$ cat src/rtl/mips_pkg.sv
// rtl/mips_pkg.sv - shared opcodes, ALUOp codes, sequencer states and control bundle
//
// Purpose: common definitions for the MIPS control path. Imported by
// mips_opdecode and mips_sequencer.
// Ports: none (package).
package mips_pkg;

  localparam logic [5:0] OP_RTYPE = 6'd0;
  localparam logic [5:0] OP_LW    = 6'd35;
  localparam logic [5:0] OP_SW    = 6'd43;
  localparam logic [5:0] OP_BEQ   = 6'd4;

  localparam logic [1:0] ALUOP_ADD   = 2'b00;
  localparam logic [1:0] ALUOP_SUB   = 2'b01;
  localparam logic [1:0] ALUOP_FUNCT = 2'b10;

  typedef enum logic [2:0] {
    S_IDLE,
    S_DECODE,
    S_EXEC,
    S_MEM,
    S_WB
  } state_t;

  typedef struct packed {
    logic       regdst;
    logic       alusrc;
    logic       memtoreg;
    logic [1:0] aluop;
    logic       is_ld;
    logic       is_st;
    logic       is_br;
    logic       legal;
  } ctrl_t;

endpackage

$ cat src/rtl/mips_opdecode.sv
// rtl/mips_opdecode.sv - combinational opcode to control-bundle decoder
//
// Purpose: maps a 6-bit primary opcode to the datapath control bundle.
// Holds no state so a pipelined core can reuse it in its decode stage.
// Ports:
//   i_opcode  in  6       instruction bits [31:26]
//   o_ctrl    out ctrl_t  mux selects, ALUOp, class flags and legal bit
module mips_opdecode
  import mips_pkg::*;
(
  input  logic [5:0] i_opcode,
  output ctrl_t      o_ctrl
);

  // Unlisted opcodes fall through with legal=0 and every select low.
  always_comb begin
    o_ctrl = '0;
    case (i_opcode)
      OP_RTYPE: begin
        o_ctrl.regdst = 1'b1;
        o_ctrl.aluop  = ALUOP_FUNCT;
        o_ctrl.legal  = 1'b1;
      end
      OP_LW: begin
        o_ctrl.alusrc   = 1'b1;
        o_ctrl.memtoreg = 1'b1;
        o_ctrl.aluop    = ALUOP_ADD;
        o_ctrl.is_ld    = 1'b1;
        o_ctrl.legal    = 1'b1;
      end
      OP_SW: begin
        o_ctrl.alusrc = 1'b1;
        o_ctrl.aluop  = ALUOP_ADD;
        o_ctrl.is_st  = 1'b1;
        o_ctrl.legal  = 1'b1;
      end
      OP_BEQ: begin
        o_ctrl.aluop = ALUOP_SUB;
        o_ctrl.is_br = 1'b1;
        o_ctrl.legal = 1'b1;
      end
      default: ;
    endcase
  end

endmodule

$ cat src/rtl/mips_sequencer.sv
// rtl/mips_sequencer.sv - multi-cycle control sequencer for the MIPS datapath
//
// Purpose: accepts one instruction over newinstr/ready, latches it in ir,
// and steps the datapath through DECODE, EXEC, MEM and WB with one-shot
// strobes. Owns the program counter and reports done / illegal.
// Ports:
//   clock      in  1   rising-edge clock
//   reset      in  1   asynchronous active-low reset
//   newinstr   in  1   request valid, sampled while ready=1
//   instrword  in  32  instruction captured into ir on acceptance
//   alu_zero   in  1   ALU zero flag, sampled in EXEC for beq
//   ready      out 1   idle and able to accept
//   ir         out 32  latched instruction
//   reg_rd_en  out 1   register read strobe (DECODE)
//   alu_en     out 1   ALU evaluate strobe (EXEC)
//   mem_rd     out 1   data-memory read strobe (MEM, lw)
//   mem_wr     out 1   data-memory write strobe (MEM, sw)
//   reg_wr     out 1   register write strobe (WB)
//   regdst, alusrc, memtoreg  out 1  datapath mux selects
//   aluop      out 2   00 add, 01 sub, 10 funct
//   pc         out 32  program counter
//   done       out 1   one-cycle completion pulse
//   illegal    out 1   one-cycle unsupported-opcode pulse
module mips_sequencer
  import mips_pkg::*;
#(
  parameter int unsigned MEM_WAIT = 1,
  parameter logic [31:0] RESET_PC = 32'h0000_0000
) (
  input  logic        clock,
  input  logic        reset,
  input  logic        newinstr,
  input  logic [31:0] instrword,
  input  logic        alu_zero,
  output logic        ready,
  output logic [31:0] ir,
  output logic        reg_rd_en,
  output logic        alu_en,
  output logic        mem_rd,
  output logic        mem_wr,
  output logic        reg_wr,
  output logic        regdst,
  output logic        alusrc,
  output logic        memtoreg,
  output logic [1:0]  aluop,
  output logic [31:0] pc,
  output logic        done,
  output logic        illegal
);

  localparam logic [3:0] CNT_INIT = 4'(MEM_WAIT);

  state_t      r_state;
  state_t      w_next;
  logic        r_live;
  logic [31:0] r_ir;
  logic [31:0] r_pc;
  logic [3:0]  r_cnt;
  ctrl_t       r_ctrl;
  logic        r_done;
  logic        r_illegal;

  ctrl_t       w_dec;
  logic        w_accept;
  logic        w_load_ctrl;
  logic        w_load_cnt;
  logic        w_cnt_dec;
  logic        w_complete;
  logic        w_take;
  logic        w_illegal;
  logic [31:0] w_pc_seq;
  logic [31:0] w_br_off;

  mips_opdecode u_opdecode (
    .i_opcode (r_ir[31:26]),
    .o_ctrl   (w_dec)
  );

  // r_live keeps ready low while reset is held and for the release edge,
  // so ready never depends combinationally on the reset pin.
  always_ff @(posedge clock or negedge reset) begin
    if (!reset) begin
      r_state <= S_IDLE;
      r_live  <= 1'b0;
    end else begin
      r_state <= w_next;
      r_live  <= 1'b1;
    end
  end

  always_comb begin
    w_next      = r_state;
    w_accept    = 1'b0;
    w_load_ctrl = 1'b0;
    w_load_cnt  = 1'b0;
    w_cnt_dec   = 1'b0;
    w_complete  = 1'b0;
    w_take      = 1'b0;
    w_illegal   = 1'b0;
    case (r_state)
      S_IDLE: begin
        if (r_live && newinstr) begin
          w_accept = 1'b1;
          w_next   = S_DECODE;
        end
      end
      S_DECODE: begin
        if (w_dec.legal) begin
          w_load_ctrl = 1'b1;
          w_next      = S_EXEC;
        end else begin
          w_illegal = 1'b1;
          w_next    = S_IDLE;
        end
      end
      S_EXEC: begin
        if (r_ctrl.is_br) begin
          w_complete = 1'b1;
          w_take     = alu_zero;
          w_next     = S_IDLE;
        end else if (r_ctrl.is_ld || r_ctrl.is_st) begin
          w_load_cnt = 1'b1;
          w_next     = S_MEM;
        end else begin
          w_next = S_WB;
        end
      end
      S_MEM: begin
        // Counter holds cycles remaining including this one.
        if (r_cnt <= 4'd1) begin
          if (r_ctrl.is_ld) begin
            w_next = S_WB;
          end else begin
            w_complete = 1'b1;
            w_next     = S_IDLE;
          end
        end else begin
          w_cnt_dec = 1'b1;
        end
      end
      S_WB: begin
        w_complete = 1'b1;
        w_next     = S_IDLE;
      end
      default: w_next = S_IDLE;
    endcase
  end

  assign w_pc_seq = r_pc + 32'd4;
  assign w_br_off = {{14{r_ir[15]}}, r_ir[15:0], 2'b00};

  always_ff @(posedge clock or negedge reset) begin
    if (!reset) begin
      r_ir      <= '0;
      r_pc      <= RESET_PC;
      r_cnt     <= '0;
      r_ctrl    <= '0;
      r_done    <= 1'b0;
      r_illegal <= 1'b0;
    end else begin
      r_done    <= w_complete;
      r_illegal <= w_illegal;
      if (w_accept) begin
        r_ir <= instrword;
      end
      if (w_load_ctrl) begin
        r_ctrl <= w_dec;
      end
      if (w_load_cnt) begin
        r_cnt <= CNT_INIT;
      end else if (w_cnt_dec) begin
        r_cnt <= r_cnt - 4'd1;
      end
      if (w_complete) begin
        r_pc <= w_take ? (w_pc_seq + w_br_off) : w_pc_seq;
      end
    end
  end

  // Strobes are pure state decodes, so at most one is high per cycle.
  // An illegal opcode issues no register read.
  assign ready     = r_live && (r_state == S_IDLE);
  assign reg_rd_en = (r_state == S_DECODE) && w_dec.legal;
  assign alu_en    = (r_state == S_EXEC);
  assign mem_rd    = (r_state == S_MEM) && r_ctrl.is_ld;
  assign mem_wr    = (r_state == S_MEM) && r_ctrl.is_st;
  assign reg_wr    = (r_state == S_WB);

  assign ir       = r_ir;
  assign pc       = r_pc;
  assign regdst   = r_ctrl.regdst;
  assign alusrc   = r_ctrl.alusrc;
  assign memtoreg = r_ctrl.memtoreg;
  assign aluop    = r_ctrl.aluop;
  assign done     = r_done;
  assign illegal  = r_illegal;

endmodule

$ cat config.mk
export PLATFORM = asap7
export DESIGN_NAME = mips_sequencer
export DESIGN_NICKNAME = d
export VERILOG_FILES = /design/src/rtl/mips_pkg.sv /design/src/rtl/mips_opdecode.sv /design/src/rtl/mips_sequencer.sv
export SDC_FILE = /design/constraint.sdc
export NUM_CORES = 1
export LEC_CHECK = 0
export BUFFER_PORTS_ARGS = -buffer_cell BUFx2_ASAP7_75t_R
export CORE_UTILIZATION = 23
export CORNER = TC
export DETAILED_ROUTE_END_ITERATION = 7
export GPL_ROUTABILITY_DRIVEN = 1
export MAX_ROUTING_LAYER = M5
export REMOVE_ABC_BUFFERS = 1
export SLEW_MARGIN = 5
export SYNTH_ARGS = -nofsm -noshare
export SYNTH_HDL_FRONTEND = slang
export SYNTH_SLANG_ARGS = --single-unit
$ cat constraint.sdc
# times in ps, capacitances in fF
create_clock -name clock -period 560 [get_ports clock]
set_clock_uncertainty 20 [all_clocks]
set_input_delay 112 -clock clock [delete_from_list [all_inputs] [get_ports clock]]
set_output_delay 112 -clock clock [all_outputs]
set_load 1 [all_outputs]
; Word-level counts from Yosys, hierarchy flattened
; Index checks and enable logic that the tools add are counted.
[totals]
output_inout_bits = 77
elab_cells = 72
register_bits = 81
[op_classes]
n_eq_ne = 9
add_sub_neg = 3
reduce_logical = 12
n_mux = 34
magnitude_cmp = 1
[ops]
columns = cell, count
row1 = $add 32x3->32 const B, 1
row2 = $add 32x32->32, 1
row3 = $mux 32, 1
row4 = $mux 1, 22
row5 = $mux 3, 5
row6 = $eq 6x6->1 const B, 2
row7 = $pmux 3 s4, 1
row8 = $mux 4, 2
row9 = $eq 3x2->1 const B, 2
row10 = $eq 6x3->1 const B, 1
row11 = $logic_not 6->1, 1
row12 = $logic_and 1x1->1, 5
row13 = $le 4x1->1 const B, 1
row14 = $ne 2x2->1 const B, 2
row15 = $pmux 2 s2, 1
row16 = $reduce_or 4->1, 1
row17 = $sub 4x1->4 const B, 1
row18 = $eq 3x1->1 const B, 1
row19 = $eq 3x3->1 const B, 1
row20 = $logic_not 3->1, 1
row21 = $pmux 1 s3, 1
row22 = $mux 2, 1
row23 = $reduce_and 2->1, 1
row24 = $reduce_bool 2->1, 1
row25 = 2 further kinds, 2

; Longest topological paths before layout
; Gate-level depths: netlist (run 1).
[logic_depth]
depth_word = 5
ltp_mapped = 14
depth_no_buf = 13

; Modules after synthesis
; A second synthesis (run 1) with hierarchy kept.
[hier_totals]
hier_cells = 876
hier_area_um2 = 108.869
[modules_own_cells]
columns = module, seq_area_each_um2, cells_per_inst, instances, area_each_um2
row1 = mips_sequencer, 30.326, 860, 1, 107.265
row2 = mips_opdecode, 0.000, 16, 1, 1.604

; Worst setup path before layout (run 1)
; Ideal clock, no wire load.
[synth_path]
path_type = flip-flop to flip-flop
from = register r_pc[6], in the netlist pc[6]
to = register r_pc[25], in the netlist pc[25]
slack_ps = 18.4
required_time_ps = 511.8
period_less_slack_ps = 541.6
setup_ps = 28.2
arrival_time_ps = 493.5
path_stages_with_launch = 14
path_cell_list = DFFASRHQNx1 OR5x1 BUFx6f OR5x1 BUFx6f OAI21x1 AO221x1 AO32x1 AO211x2 AO31x2 AND4x1 OA211x2 AO21x1 XNOR2x1
[synth_via]
elab_chain_cells = 3
[synth_lines]
columns = element, line_no
row1 = from (decl), mips_sequencer.sv:57  ; logic [31:0] r_pc;
row2 = from (signal assigned), mips_sequencer.sv:175  ; r_pc <= w_take ? (w_pc_seq + w_br_off) : w_pc_seq;
row3 = $add 32x3->32 (*), mips_sequencer.sv:149  ; assign w_pc_seq = r_pc + 32'd4;
row4 = $add 32x32->32, mips_sequencer.sv:175
row5 = $mux 32 (*), mips_sequencer.sv:175
; Mark *: on every way between the ends. The rest lies on a longest branch, timed or not.
; A chain may end at the register's enable or synchronous reset.

; Final worst setup path (run 1)
[layout_path]
from = register r_pc[2], in the netlist pc[2]
to = register r_pc[25], in the netlist pc[25]
; The elaborated chain is that of the path after synthesis.

==> results of run 1 <==
cell usage in the layout, fill, tap and decap left out, drive strengths merged, types with 6 or more instances in the layout:
master / Yosys / final
AND2: 40 / 40
AND3: 34 / 34
AND4: 11 / 11
AO21: 68 / 68
AO22: 6 / 6
AO221: 7 / 7
AOI21: 18 / 18
BUF: 63 / 160
DFFASRHQN: 77 / 77
INV: 87 / 91
NAND2: 47 / 47
NOR2: 64 / 64
NOR3: 9 / 9
OA21: 39 / 39
OA211: 18 / 18
OA22: 6 / 6
OA31: 11 / 11
OAI21: 26 / 26
OR2: 30 / 30
OR3: 36 / 36
OR4: 30 / 30
OR5: 9 / 9
TIEHI: 1 / 78
XNOR2: 65 / 65
worst register-to-register path: cells and delay by family, from the launching register on:
kind            cells  stage delay, ps
compound gates      5             161
buf+inv             1              36
flops               1              76
xor+xnor            1              13
simple gates        5             223
power by group:
group / switching (uW) / internal, uW
Combinational: 470 / 503
Sequential: 79.3 / 237
Clock: 74.4 / 69.3
Total: 623 / 810
cell usage after synthesis, types with 4 or more instances:
| library cell | number | area, sq um |
|---|---|---|
| INVx1 | 87 | 3.805 |
| DFFASRHQNx1 | 77 | 29.19 |
| AO21x1 | 68 | 5.949 |
| NOR2x1 | 64 | 5.599 |
| XNOR2x2 | 64 | 10.26 |
| BUFx2 | 58 | 4.228 |
| NAND2x1 | 47 | 4.112 |
| AND2x2 | 40 | 3.499 |
| OA21x2 | 39 | 3.980 |
| OR3x1 | 36 | 3.149 |
| AND3x1 | 34 | 2.974 |
| OR2x2 | 30 | 2.624 |
| OR4x1 | 30 | 3.062 |
| OAI21x1 | 26 | 3.033 |
| AOI21x1 | 18 | 2.100 |
| OA211x2 | 18 | 2.100 |
| AND4x1 | 11 | 1.123 |
| OA31x2 | 11 | 2.406 |
| NOR3x1 | 9 | 1.443 |
| OR5x1 | 9 | 1.050 |
| AO221x1 | 7 | 1.021 |
| AO22x1 | 6 | 0.7873 |
| OA22x2 | 6 | 0.8748 |
| AO31x2 | 5 | 1.166 |
| AO32x1 | 5 | 0.5832 |
| OAI22x1 | 5 | 0.7290 |
| AO211x2 | 4 | 0.9331 |
| MAJx2 | 4 | 0.5249 |
| XOR2x2 | 4 | 0.6415 |
registers in the layout, summed over array words and instances, names as in the netlist:
signal / flops
regdst: 1
done: 1
r_cnt: 4
illegal: 1
r_state: 3
pc: 30
r_live: 1
r_ctrl: 3
alusrc: 1
ir: 32
cells by family (layout without fill, tap and decap cells):
| kind of cell | count (synthesis) | in the layout | synth area share, % |
|---|---|---|---|
| buffers and inverters | 150 | 253 | 8.108 |
| flip-flops | 77 | 77 | 27.37 |
| AO/OA/AOI/OAI | 228 | 228 | 25.65 |
| AND/OR/NAND/NOR | 315 | 315 | 27.52 |
| XOR/XNOR | 69 | 69 | 10.39 |
| adder cells (fa/ha/maj) | 6 | 6 | 0.8750 |
| other | 2 | 80 | 0.08203 |
per-stage QoR:
| step | instances | total power, uW | setup WS [ps] |
|---|---|---|---|
| floorplan | 862 | 1083 | -102.8 |
| global placement | 1170 | 1292 | 16.42 |
| detailed placement | 1170 | 1295 | 14.17 |
| CTS | 1186 | 1442 | 12.12 |
| global route | 1186 | 1497 | 0.1473 |
| finish | 1186 | 1433 | 11.50 |
layout make-up:
class / instances / area (sq um)
clock inverters: 6 / 1.064
fillers: 2114 / 333.8
multi-input cells: 618 / 68.72
well taps: 158 / 4.607
clock buffers: 10 / 1.779
flip-flops and latches: 77 / 29.19
inverters: 87 / 3.805
tie cells: 80 / 3.499
repair buffers: 150 / 11.98
worst min-delay path by stage:
stage / from / endpoint / slack (ps)
5_1_grt: alusrc / alusrc / 39
3_3_place_gp: r_cnt[3] / r_cnt[3] / 36
3_5_place_dp: r_cnt[3] / r_cnt[3] / 39
4_1_cts: r_cnt[3] / r_cnt[3] / 38
6_report: r_cnt[3] / r_cnt[3] / 38
2_1_floorplan: r_cnt[3] / r_cnt[3] / 34
per-layer routing:
metal | vias up | GRT usage [%] | share of wire, %
M3 | 436 | 11.64 | 49
M6 | 0 | - | 0
M5 | 0 | 1.131 | 1.9
M1 | 3185 | - | -
M7 | - | - | 0
M4 | 73 | 2.009 | 8.0
M2 | 4630 | 13.59 | 41
==> run_results.csv, run 1 <==
group,metric,value,unit
run_status,outcome,"completed",
global_route,grt_max_degree,65,
global_route,grt_pass1_vias,7566,
drt,wl_m2,1118,um
yosys,synth.yosys.seq_area_share,27.37,%
setup_path,critPathRequiredTime,578,ps
placement,portBuffers,110,
final_layout,drive_gt1_share,38.42,%
yosys,ys_async_sr_fraction,100.0,%
drt,ant_nets,0,
yosys,synth_top_flop_cell,"DFFASRHQNx1",
clock_tree,cts_root_buf,"BUFx8",
yosys,yosysWarnings,1,
setup_path,slowest_stage,"DFFASRHQNx1",
die,rows,79,
clock_tree,clock_latency,59,ps
setup_path,critPathCaptureType,"flip-flop",
clock_tree,cts.repair.resized,0,
die,io_pins,113,
power_and_ir_drop,ir_drop,2.189,mV
setup_path,path_common_cell,"OR5x1",
global_route,grt_pass1_wl,4092,um
drt,wl_m3,1326,um
timing,period_share,97.95,%
drt,drt-total-wl,2713,um
setup_path,worst_path_dominant_cell_family,"simple AND/OR/NAND/NOR gates",
timing,setup_viol,0,
drt,routedWlPerCell,2.288,um
yosys,yosys.cell_types.count,44,
setup_path,setup.worst_path.end,"pc[25]",
worst_hold_path,min_path_type,"flip-flop to flip-flop",
timing,worstMarginPinSlew,205.3,ps
power_and_ir_drop,power_density,11500,mW/mm^2
global_route,overflow,0,
timing,slew_viol_final,0,
timing,timing.hold.ws,38.22,ps
run,cap_violations,0,
setup_path,timing_worst_setup_path_type,"flip-flop to flip-flop",
drt,route.m4.wl,217,um
die,die_area,553.8,sq um
timing,fmax,1823,MHz
setup_path,start_kind,"flip-flop",
power_and_ir_drop,leakage,0.09421,uW
drt,via_per_inst,7.019,
clock_tree,cts_buffer_depth,2,
die,core_area,458.4,sq um
setup_path,crit_arrival,567,ps
setup_path,worst-path-buf-inv,1,
die,die_x,23.53,um
final_layout,final_area,124.6,sq um
worst_hold_path,hold_depth,1,
setup_path,rr_worst_depth,12,
setup_path,cp_cell_sequence,"OR5x1 > OR5x1 > BUFx3 > OA21x2 > OR4x1 > AO32x1 > OR3x1 > AO31x2 > AND4x1 > OA211x2 > AO21x1 > XNOR2x1",
setup_path,cp.depth,12,
yosys,avgSynthCellArea,0.1259,sq um
timing,fin_crit,548.5,ps
drt,num_vias,8324,
placement,finalWeightedCongestion,0.6385,
drt,drt_iter0_drc,147,
die,start_util,23.26,%
global_route,grt_usage,7.588,%
placement,dp_hpwl,2092,um
yosys,ys_seq_elements,77,
clock_tree,clkTransAtPathRegs,20,ps
setup_path,crit_start,"pc[2]",
timing,grt_setup_unrepaired,"false",
clock_tree,post-cts-setup-buffer-count,0,
drt,drc,0,
timing,fin_tns_setup,0,ps
final_layout,diodes,0,
final_layout,nNetsFinal,1061,
final_layout,fin_util,27.19,%
yosys,synth_area,106.6,sq um
clock_tree,cts_buffers,9,
setup_path,crit_fanout,14,
setup_path,r2r-start,"pc[2]",
drt,drtPass1Iterations,4,
placement,dpl-instance-area,121.8,sq um
setup_path,max_stage_delay,76,ps
clock_tree,cts_tree,"built",
setup_path,r2r_slack,11,ps
die,die_h,23.53,um
setup_path,r2r_end,"pc[25]",
clock_tree,cts.sinks,77,
yosys,syn_inst,847,
final_layout,syn_to_final_growth,16.89,%
timing,hold_viol,0,
clock_tree,h-tree-depth,3,
timing,slew_headroom,35.83,%
clock_tree,postCtsHoldBufs,0,
Power figures use the tool's default switching activity.
==> run 2: changes to the inputs <==
--- a/config.mk
+++ b/config.mk
@@ -5,6 +5,7 @@
 export SDC_FILE = /design/constraint.sdc
 export NUM_CORES = 1
 export LEC_CHECK = 0
+export ABC_AREA = 1
 export BUFFER_PORTS_ARGS = -buffer_cell BUFx2_ASAP7_75t_R
 export CORE_UTILIZATION = 23
 export CORNER = TC
==> run_results.csv, run 2 <==
group,metric,value,unit
run_status,outcome,"completed",
power_and_ir_drop,power_density,12330,mW/mm^2
timing,grt_setup_unrepaired,"false",
clock_tree,cts.repair.resized,0,
final_layout,largest_register_ffs,32,
power_and_ir_drop,totalPowerFinal,1557,uW
yosys,netlist_top_cells_count,"INVx1, NOR2x1, NAND2x1",
yosys,avgSynthCellArea,0.1194,sq um
global_route,grt_max_degree,53,
power_and_ir_drop,ir_drop,2.874,mV
power_and_ir_drop,leakage,0.08667,uW
yosys,yosysWarnings,1,
yosys,yosys.cell_types.count,38,
final_layout,syn_to_final_growth,15.62,%
yosys,synth.most_common_cell,"INVx1",
final_layout,final_cell_mix,"INVx1, NOR2x1, BUFx2, NAND2x1, TIEHIx1",
clock_tree,postCtsHoldBufs,0,
yosys,synth_compound_area_share,23.17,%
final_layout,final_area,126.3,sq um
die,rows,80,
timing,slew_headroom,40.68,%
drt,routedWlPerCell,2.138,um
clock_tree,clkTransAtPathRegs,18,ps
clock_tree,cts_buffers,9,
yosys,syn_inst,915,
setup_path,crit_fanout,5,
placement,dpl.cell_count,1242,
setup_path,critPathRequiredTime,579,ps
global_route,grt_pass1_wl,4124,um
setup_path,rr_worst_depth,16,
global_route,overflow,0,
placement,dpl-instance-area,123.9,sq um
final_layout,layout.cells.non_filler,1257,
drt,via_per_inst,6.477,
clock_tree,clock_latency,57,ps
placement,post-place-ws,45.46,ps
final_layout,diodes,0,
setup_path,r2r_end,"pc[23]",
yosys,yosys.area.top_type,"DFFASRHQNx1",
yosys,synth-simple-area-share,34.52,%
setup_path,r2r-start,"pc[2]",
setup_path,timing_worst_setup_path_type,"flip-flop to flip-flop",
yosys,ys_async_sr_fraction,100.0,%
placement,portBuffers,110,
yosys,ys_seq_elements,77,
setup_path,critPathCaptureType,"flip-flop",
timing,timing.hold.ws,49.92,ps
die,start_util,23.24,%
clock_tree,cts_tree,"built",
setup_path,crit_arrival,534,ps
drt,drt-total-wl,2688,um
timing,period_share,91.89,%
final_layout,drive_gt1_share,26.98,%
yosys,synth_top_flop_cell,"DFFASRHQNx1",
timing,worstMarginPinSlew,189.8,ps
clock_tree,h-tree-depth,3,
yosys,synth.yosys.seq_area_share,26.73,%
die,io_pins,113,
global_route,grt_usage,7.637,%
setup_path,crit_start,"pc[2]",
die,die_area,566.0,sq um
yosys,synth_top_cell_area_share,26.73,%
timing,fmax,1943,MHz
clock_tree,post-cts-setup-buffer-count,0,
timing,slew_viol_final,0,
drt,drc,0,
die,core_area,470.1,sq um
timing,setup_slack,45.42,ps
timing,fin_crit,514.6,ps
drt,wl_m3,1267,um
clock_tree,cts.sinks,77,
timing,hold_viol,0,
drt,route.m4.wl,286,um
yosys,synth_comb_area_leader,"simple AND/OR/NAND/NOR gates",
die,die_x,23.79,um
run,cap_violations,0,
yosys,synthTopCellsByArea,"DFFASRHQNx1, NOR2x1, NAND2x1",
drt,ant_nets,0,
setup_path,r2r_slack,45,ps
yosys,synth_area,109.2,sq um
worst_hold_path,min_path_type,"flip-flop to flip-flop",
placement,dp_hpwl,2202,um
die,die_h,23.79,um
drt,drt_iter0_drc,184,
placement,finalWeightedCongestion,0.6535,
setup_path,setup.worst_path.end,"pc[23]",
drt,num_vias,8141,
global_route,grt_pass1_vias,7475,
yosys,synth_xor_area_share,6.194,%
yosys,synthAdderAreaFrac,0.6141,%
drt,wl_m2,1096,um
clock_tree,cts_root_buf,"BUFx8",
timing,setup_viol,0,
final_layout,final_common_cell,"INVx1",
setup_path,start_kind,"flip-flop",
clock_tree,cts_buffer_depth,2,
drt,drtPass1Iterations,4,
final_layout,nNetsFinal,1131,
==> run 2: changes by cell type after synthesis, moves of 31 or more <==
cell	change
AOI21x1	+35
BUFx2	-31
INVx1	+61
NAND2x1	+51
NAND2x2	+31
NOR2x1	+64
OAI21x1	+40
OR3x1	-31
XNOR2x2	-59
XOR2x2	+31
==> run 2: cell families (layout without fill, tap and decap cells) <==
kind of cell             count (synthesis)  after routing
AND/OR/NAND/NOR                        367            367
AO/OA/AOI/OAI                          234            234
buffers and inverters                  189            293
flip-flops                              77             77
XOR/XNOR                                42             42
adder cells (fa/ha/maj)                  4              4
other                                    2             80
==> run 2: area by class of cell <==
class	instances	area [sq um]
clock buffers	9	1.575
clock inverters	6	0.8019
fillers	2185	343.8
inverters	157	6.998
multi-input cells	647	70.45
flip-flops and latches	77	29.19
well taps	160	4.666
tie cells	80	3.499
repair buffers	121	9.098
==> run 2: per-layer routing <==
metal / up-vias / track usage [%] / share of wire, %
M7: - / - / 0
M6: 0 / - / 0
M5: 0 / 0.6914 / 1.4
M4: 45 / 2.778 / 11
M3: 415 / 11.43 / 47
M2: 4529 / 13.72 / 41
M1: 3152 / - / -
==> run 2: how the worst min path moves through the flow <==
| stage | cells past startpoint | startpoint | endpoint |
|---|---|---|---|
| finish | 2 | alusrc | alusrc |
| global route | 2 | instrword[6] | ir[6] |
| detailed placement | 2 | alusrc | alusrc |
| global placement | 2 | alusrc | alusrc |
| floorplan | 1 | pc[7] | pc[7] |
| CTS | 2 | alusrc | alusrc |
==> run 2: report_power, final <==
group	total, uW	internal, uW	switching (uW)
combinational	1090	428	661
sequential	335	248	87.9
clock	132	61.1	70.9
total	1560	737	820
==> run 2: critical path, stage by stage, from the launching register on <==
cell and delay, ps:
DFFASRHQNx1 83, NOR2x2 32, NAND2x2 36, NOR2x2 32
XOR2x2 45, NOR2x1 16, INVx1 19, NAND2x2 17
NOR2x1 20, NOR2x1 15, AOI21x1 29, AOI21x1 27
NOR2x1 28, NOR2x1 26, OAI21x1 18, AOI21x1 13
OAI21x1 13
==> run 2: stage by stage <==
step	TNS (ps)	utilization, %
after floorplan	-342.6	-
after global placement	0	26.36
after detailed placement	0	26.36
after CTS	0	26.86
after global routing	0	26.86
final	0	26.86
==> run 3: changes to the inputs <==
--- a/config.mk
+++ b/config.mk
@@ -6,12 +6,14 @@
 export NUM_CORES = 1
 export LEC_CHECK = 0
 export ABC_AREA = 1
-export BUFFER_PORTS_ARGS = -buffer_cell BUFx2_ASAP7_75t_R
-export CORE_UTILIZATION = 23
+export ABC_CLOCK_PERIOD_IN_PS = 560
+export CORE_UTILIZATION = 50
 export CORNER = TC
 export DETAILED_ROUTE_END_ITERATION = 7
+export DONT_BUFFER_PORTS = 1
 export GPL_ROUTABILITY_DRIVEN = 1
 export MAX_ROUTING_LAYER = M5
+export PLACE_DENSITY = 0.7
 export REMOVE_ABC_BUFFERS = 1
 export SLEW_MARGIN = 5
 export SYNTH_ARGS = -nofsm -noshare
==> run_results.csv, run 3 (same netlist as run 2, synthesis figures left out) <==
group,metric,value,unit
die,die_h,16.78,um
timing,slew_headroom,44.95,%
clock_tree,clock_latency,69,ps
setup_path,r2r-start,"pc[2]",
timing,hold_viol,0,
global_route,grt_pass1_wl,3676,um
final_layout,seqCellArea,29.19,sq um
final_layout,drive_gt1_share,19.09,%
die,die_area,281.5,sq um
drt,wl_m3,1142,um
final_layout,fin_util,54.25,%
die,start_util,50.81,%
drt,top_layer,"M5",
placement,dpl-instance-area,114.1,sq um
final_layout,final_cell_mix,"INVx1, NOR2x1, NAND2x1, TIEHIx1, DFFASRHQNx1",
timing,worstMarginPinSlew,176.1,ps
placement,dpl.cell_count,1078,
drt,drc,0,
final_layout,final_area,116.6,sq um
setup_path,r2r_slack,50,ps
global_route,grt_max_degree,35,
drt,drt-total-wl,2326,um
placement,finalWeightedCongestion,0.6458,
setup_path,max_stage_delay,86,ps
final_layout,multiInputGateArea,70.45,sq um
clock_tree,cts.repair.resized,0,
final_layout,layout.cells.non_filler,1098,
clock_tree,cts_buffer_depth,2,
clock_tree,clkTransAtPathRegs,29,ps
final_layout,fillers,1211,
clock_tree,cts_tree,"built",
setup_path,critPathRequiredTime,590,ps
drt,drtPass1Iterations,3,
setup_path,path_common_cell,"NAND2x1",
global_route,grt_usage,13.42,%
placement,dp_hpwl,1816,um
setup_path,critPathCaptureType,"flip-flop",
drt,num_vias,7542,
final_layout,largest_register_ffs,32,
timing,fin_crit,509.7,ps
timing,timing.hold.ws,19.51,ps
global_route,grt_pass1_vias,7112,
run_status,outcome,"completed",
worst_hold_path,min_path_type,"primary input to asynchronous set/reset pin",
global_route,overflow,0,
setup_path,worst-path-buf-inv,0,
setup_path,timing_worst_setup_path_type,"flip-flop to flip-flop",
setup_path,crit_fanout,5,
die,die_x,16.78,um
setup_path,worst_path_dominant_cell_family,"simple AND/OR/NAND/NOR gates",
setup_path,r2r_end,"pc[24]",
final_layout,nNetsFinal,1023,
timing,period_share,91.01,%
power_and_ir_drop,ir_drop,3.215,mV
clock_tree,cts_root_buf,"BUFx4",
drt,wl_m2,895,um
die,rows,54,
final_layout,diodes,0,
timing,fmax,1962,MHz
clock_tree,h-tree-depth,3,
clock_tree,cts_buffers,9,
setup_path,crit_arrival,539,ps
setup_path,start_kind,"flip-flop",
final_layout,syn_to_final_growth,6.768,%
final_layout,final_common_cell,"INVx1",
drt,ant_nets,0,
drt,routedWlPerCell,2.118,um
clock_tree,cts.sinks,77,
drt,route.m4.wl,219,um
placement,post-place-ws,53.05,ps
drt,drt_iter0_drc,109,
setup_path,cp_cell_sequence,"NOR2x2 > NAND2x2 > NOR2x2 > NAND2x1 > NAND2x1 > NAND2x2 > NAND2x1 > NAND2x2 > NOR2x1 > AOI21x1 > OAI21x1 > NAND2x1 > AOI21x1 > NOR2x1 > AND2x2 > NOR2x1 > OAI21x1",
power_and_ir_drop,leakage,0.07712,uW
timing,setup_viol,0,
die,io_pins,113,
die,core_area,214.9,sq um
power_and_ir_drop,power_density,12470,mW/mm^2
timing,slew_viol_final,0,
timing,grt_setup_unrepaired,"false",
setup_path,rr_worst_depth,17,
run,cap_violations,0,
drt,via_per_inst,6.869,
setup_path,slowest_stage,"DFFASRHQNx1",
placement,portBuffers,0,
timing,setup_slack,50.32,ps
[run 3: metrics by stage]
stage / setup TNS [ps] / total power [uW]
after global routing: 0 / 1520
after floorplan: -342.6 / 1235
after detailed placement: 0 / 1342
final: 0 / 1454
after CTS: 0 / 1460
after global placement: 0 / 1337
[run 3: how the worst max path moves through the flow]
stage	depth (start not counted)	slack, ps	startpoint	endpoint
after global placement	17	58	pc[2]	pc[24]
after CTS	17	52	pc[2]	pc[24]
after global routing	15	30	pc[2]	pc[31]
final	17	50	pc[2]	pc[24]
after floorplan	13	-44	ir[15]	pc[30]
after detailed placement	15	53	pc[2]	pc[31]
[run 3: power breakdown]
part | internal, uW | switching, uW | leakage, uW
Combinational | 373 | 633 | 0.0620
Sequential | 246 | 85.7 | 0.0129
Clock | 43.7 | 71.2 | 0.00219
Total | 663 | 790 | 0.0771
[run 3: what timing repair did]
action                    in CTS  in global routing
setup buffers                  0                  0
hold buffers                   4                  0
hold endpoints to repair      34                  0
[run 3: cell type report]
| type | instances | share of cell area, % |
|---|---|---|
| multi-input combinational | 647 | 60.42 |
| sequential | 77 | 25.03 |
| inverter | 157 | 6.001 |
| tie | 80 | 3.001 |
| tap | 108 | 2.701 |
| timing repair buffer | 13 | 0.9752 |
| clock buffer | 10 | 0.9627 |
| clock inverter | 6 | 0.9127 |
[run 3: worst register-to-register path: cells and delay by family (launching register included)]
kind,cells,stage delay [ps]
DFF,1,86
and+or+nand+nor,13,315
AOI/OAI and AO/OA,4,73
[run 3: routing by layer]
| metal | global-route usage, % | vias to the layer above |
|---|---|---|
| M7 | - | - |
| M6 | - | 0 |
| M5 | 2.103 | 0 |
| M4 | 3.421 | 68 |
| M3 | 21.43 | 386 |
| M2 | 23.16 | 4152 |
| M1 | - | 2936 |
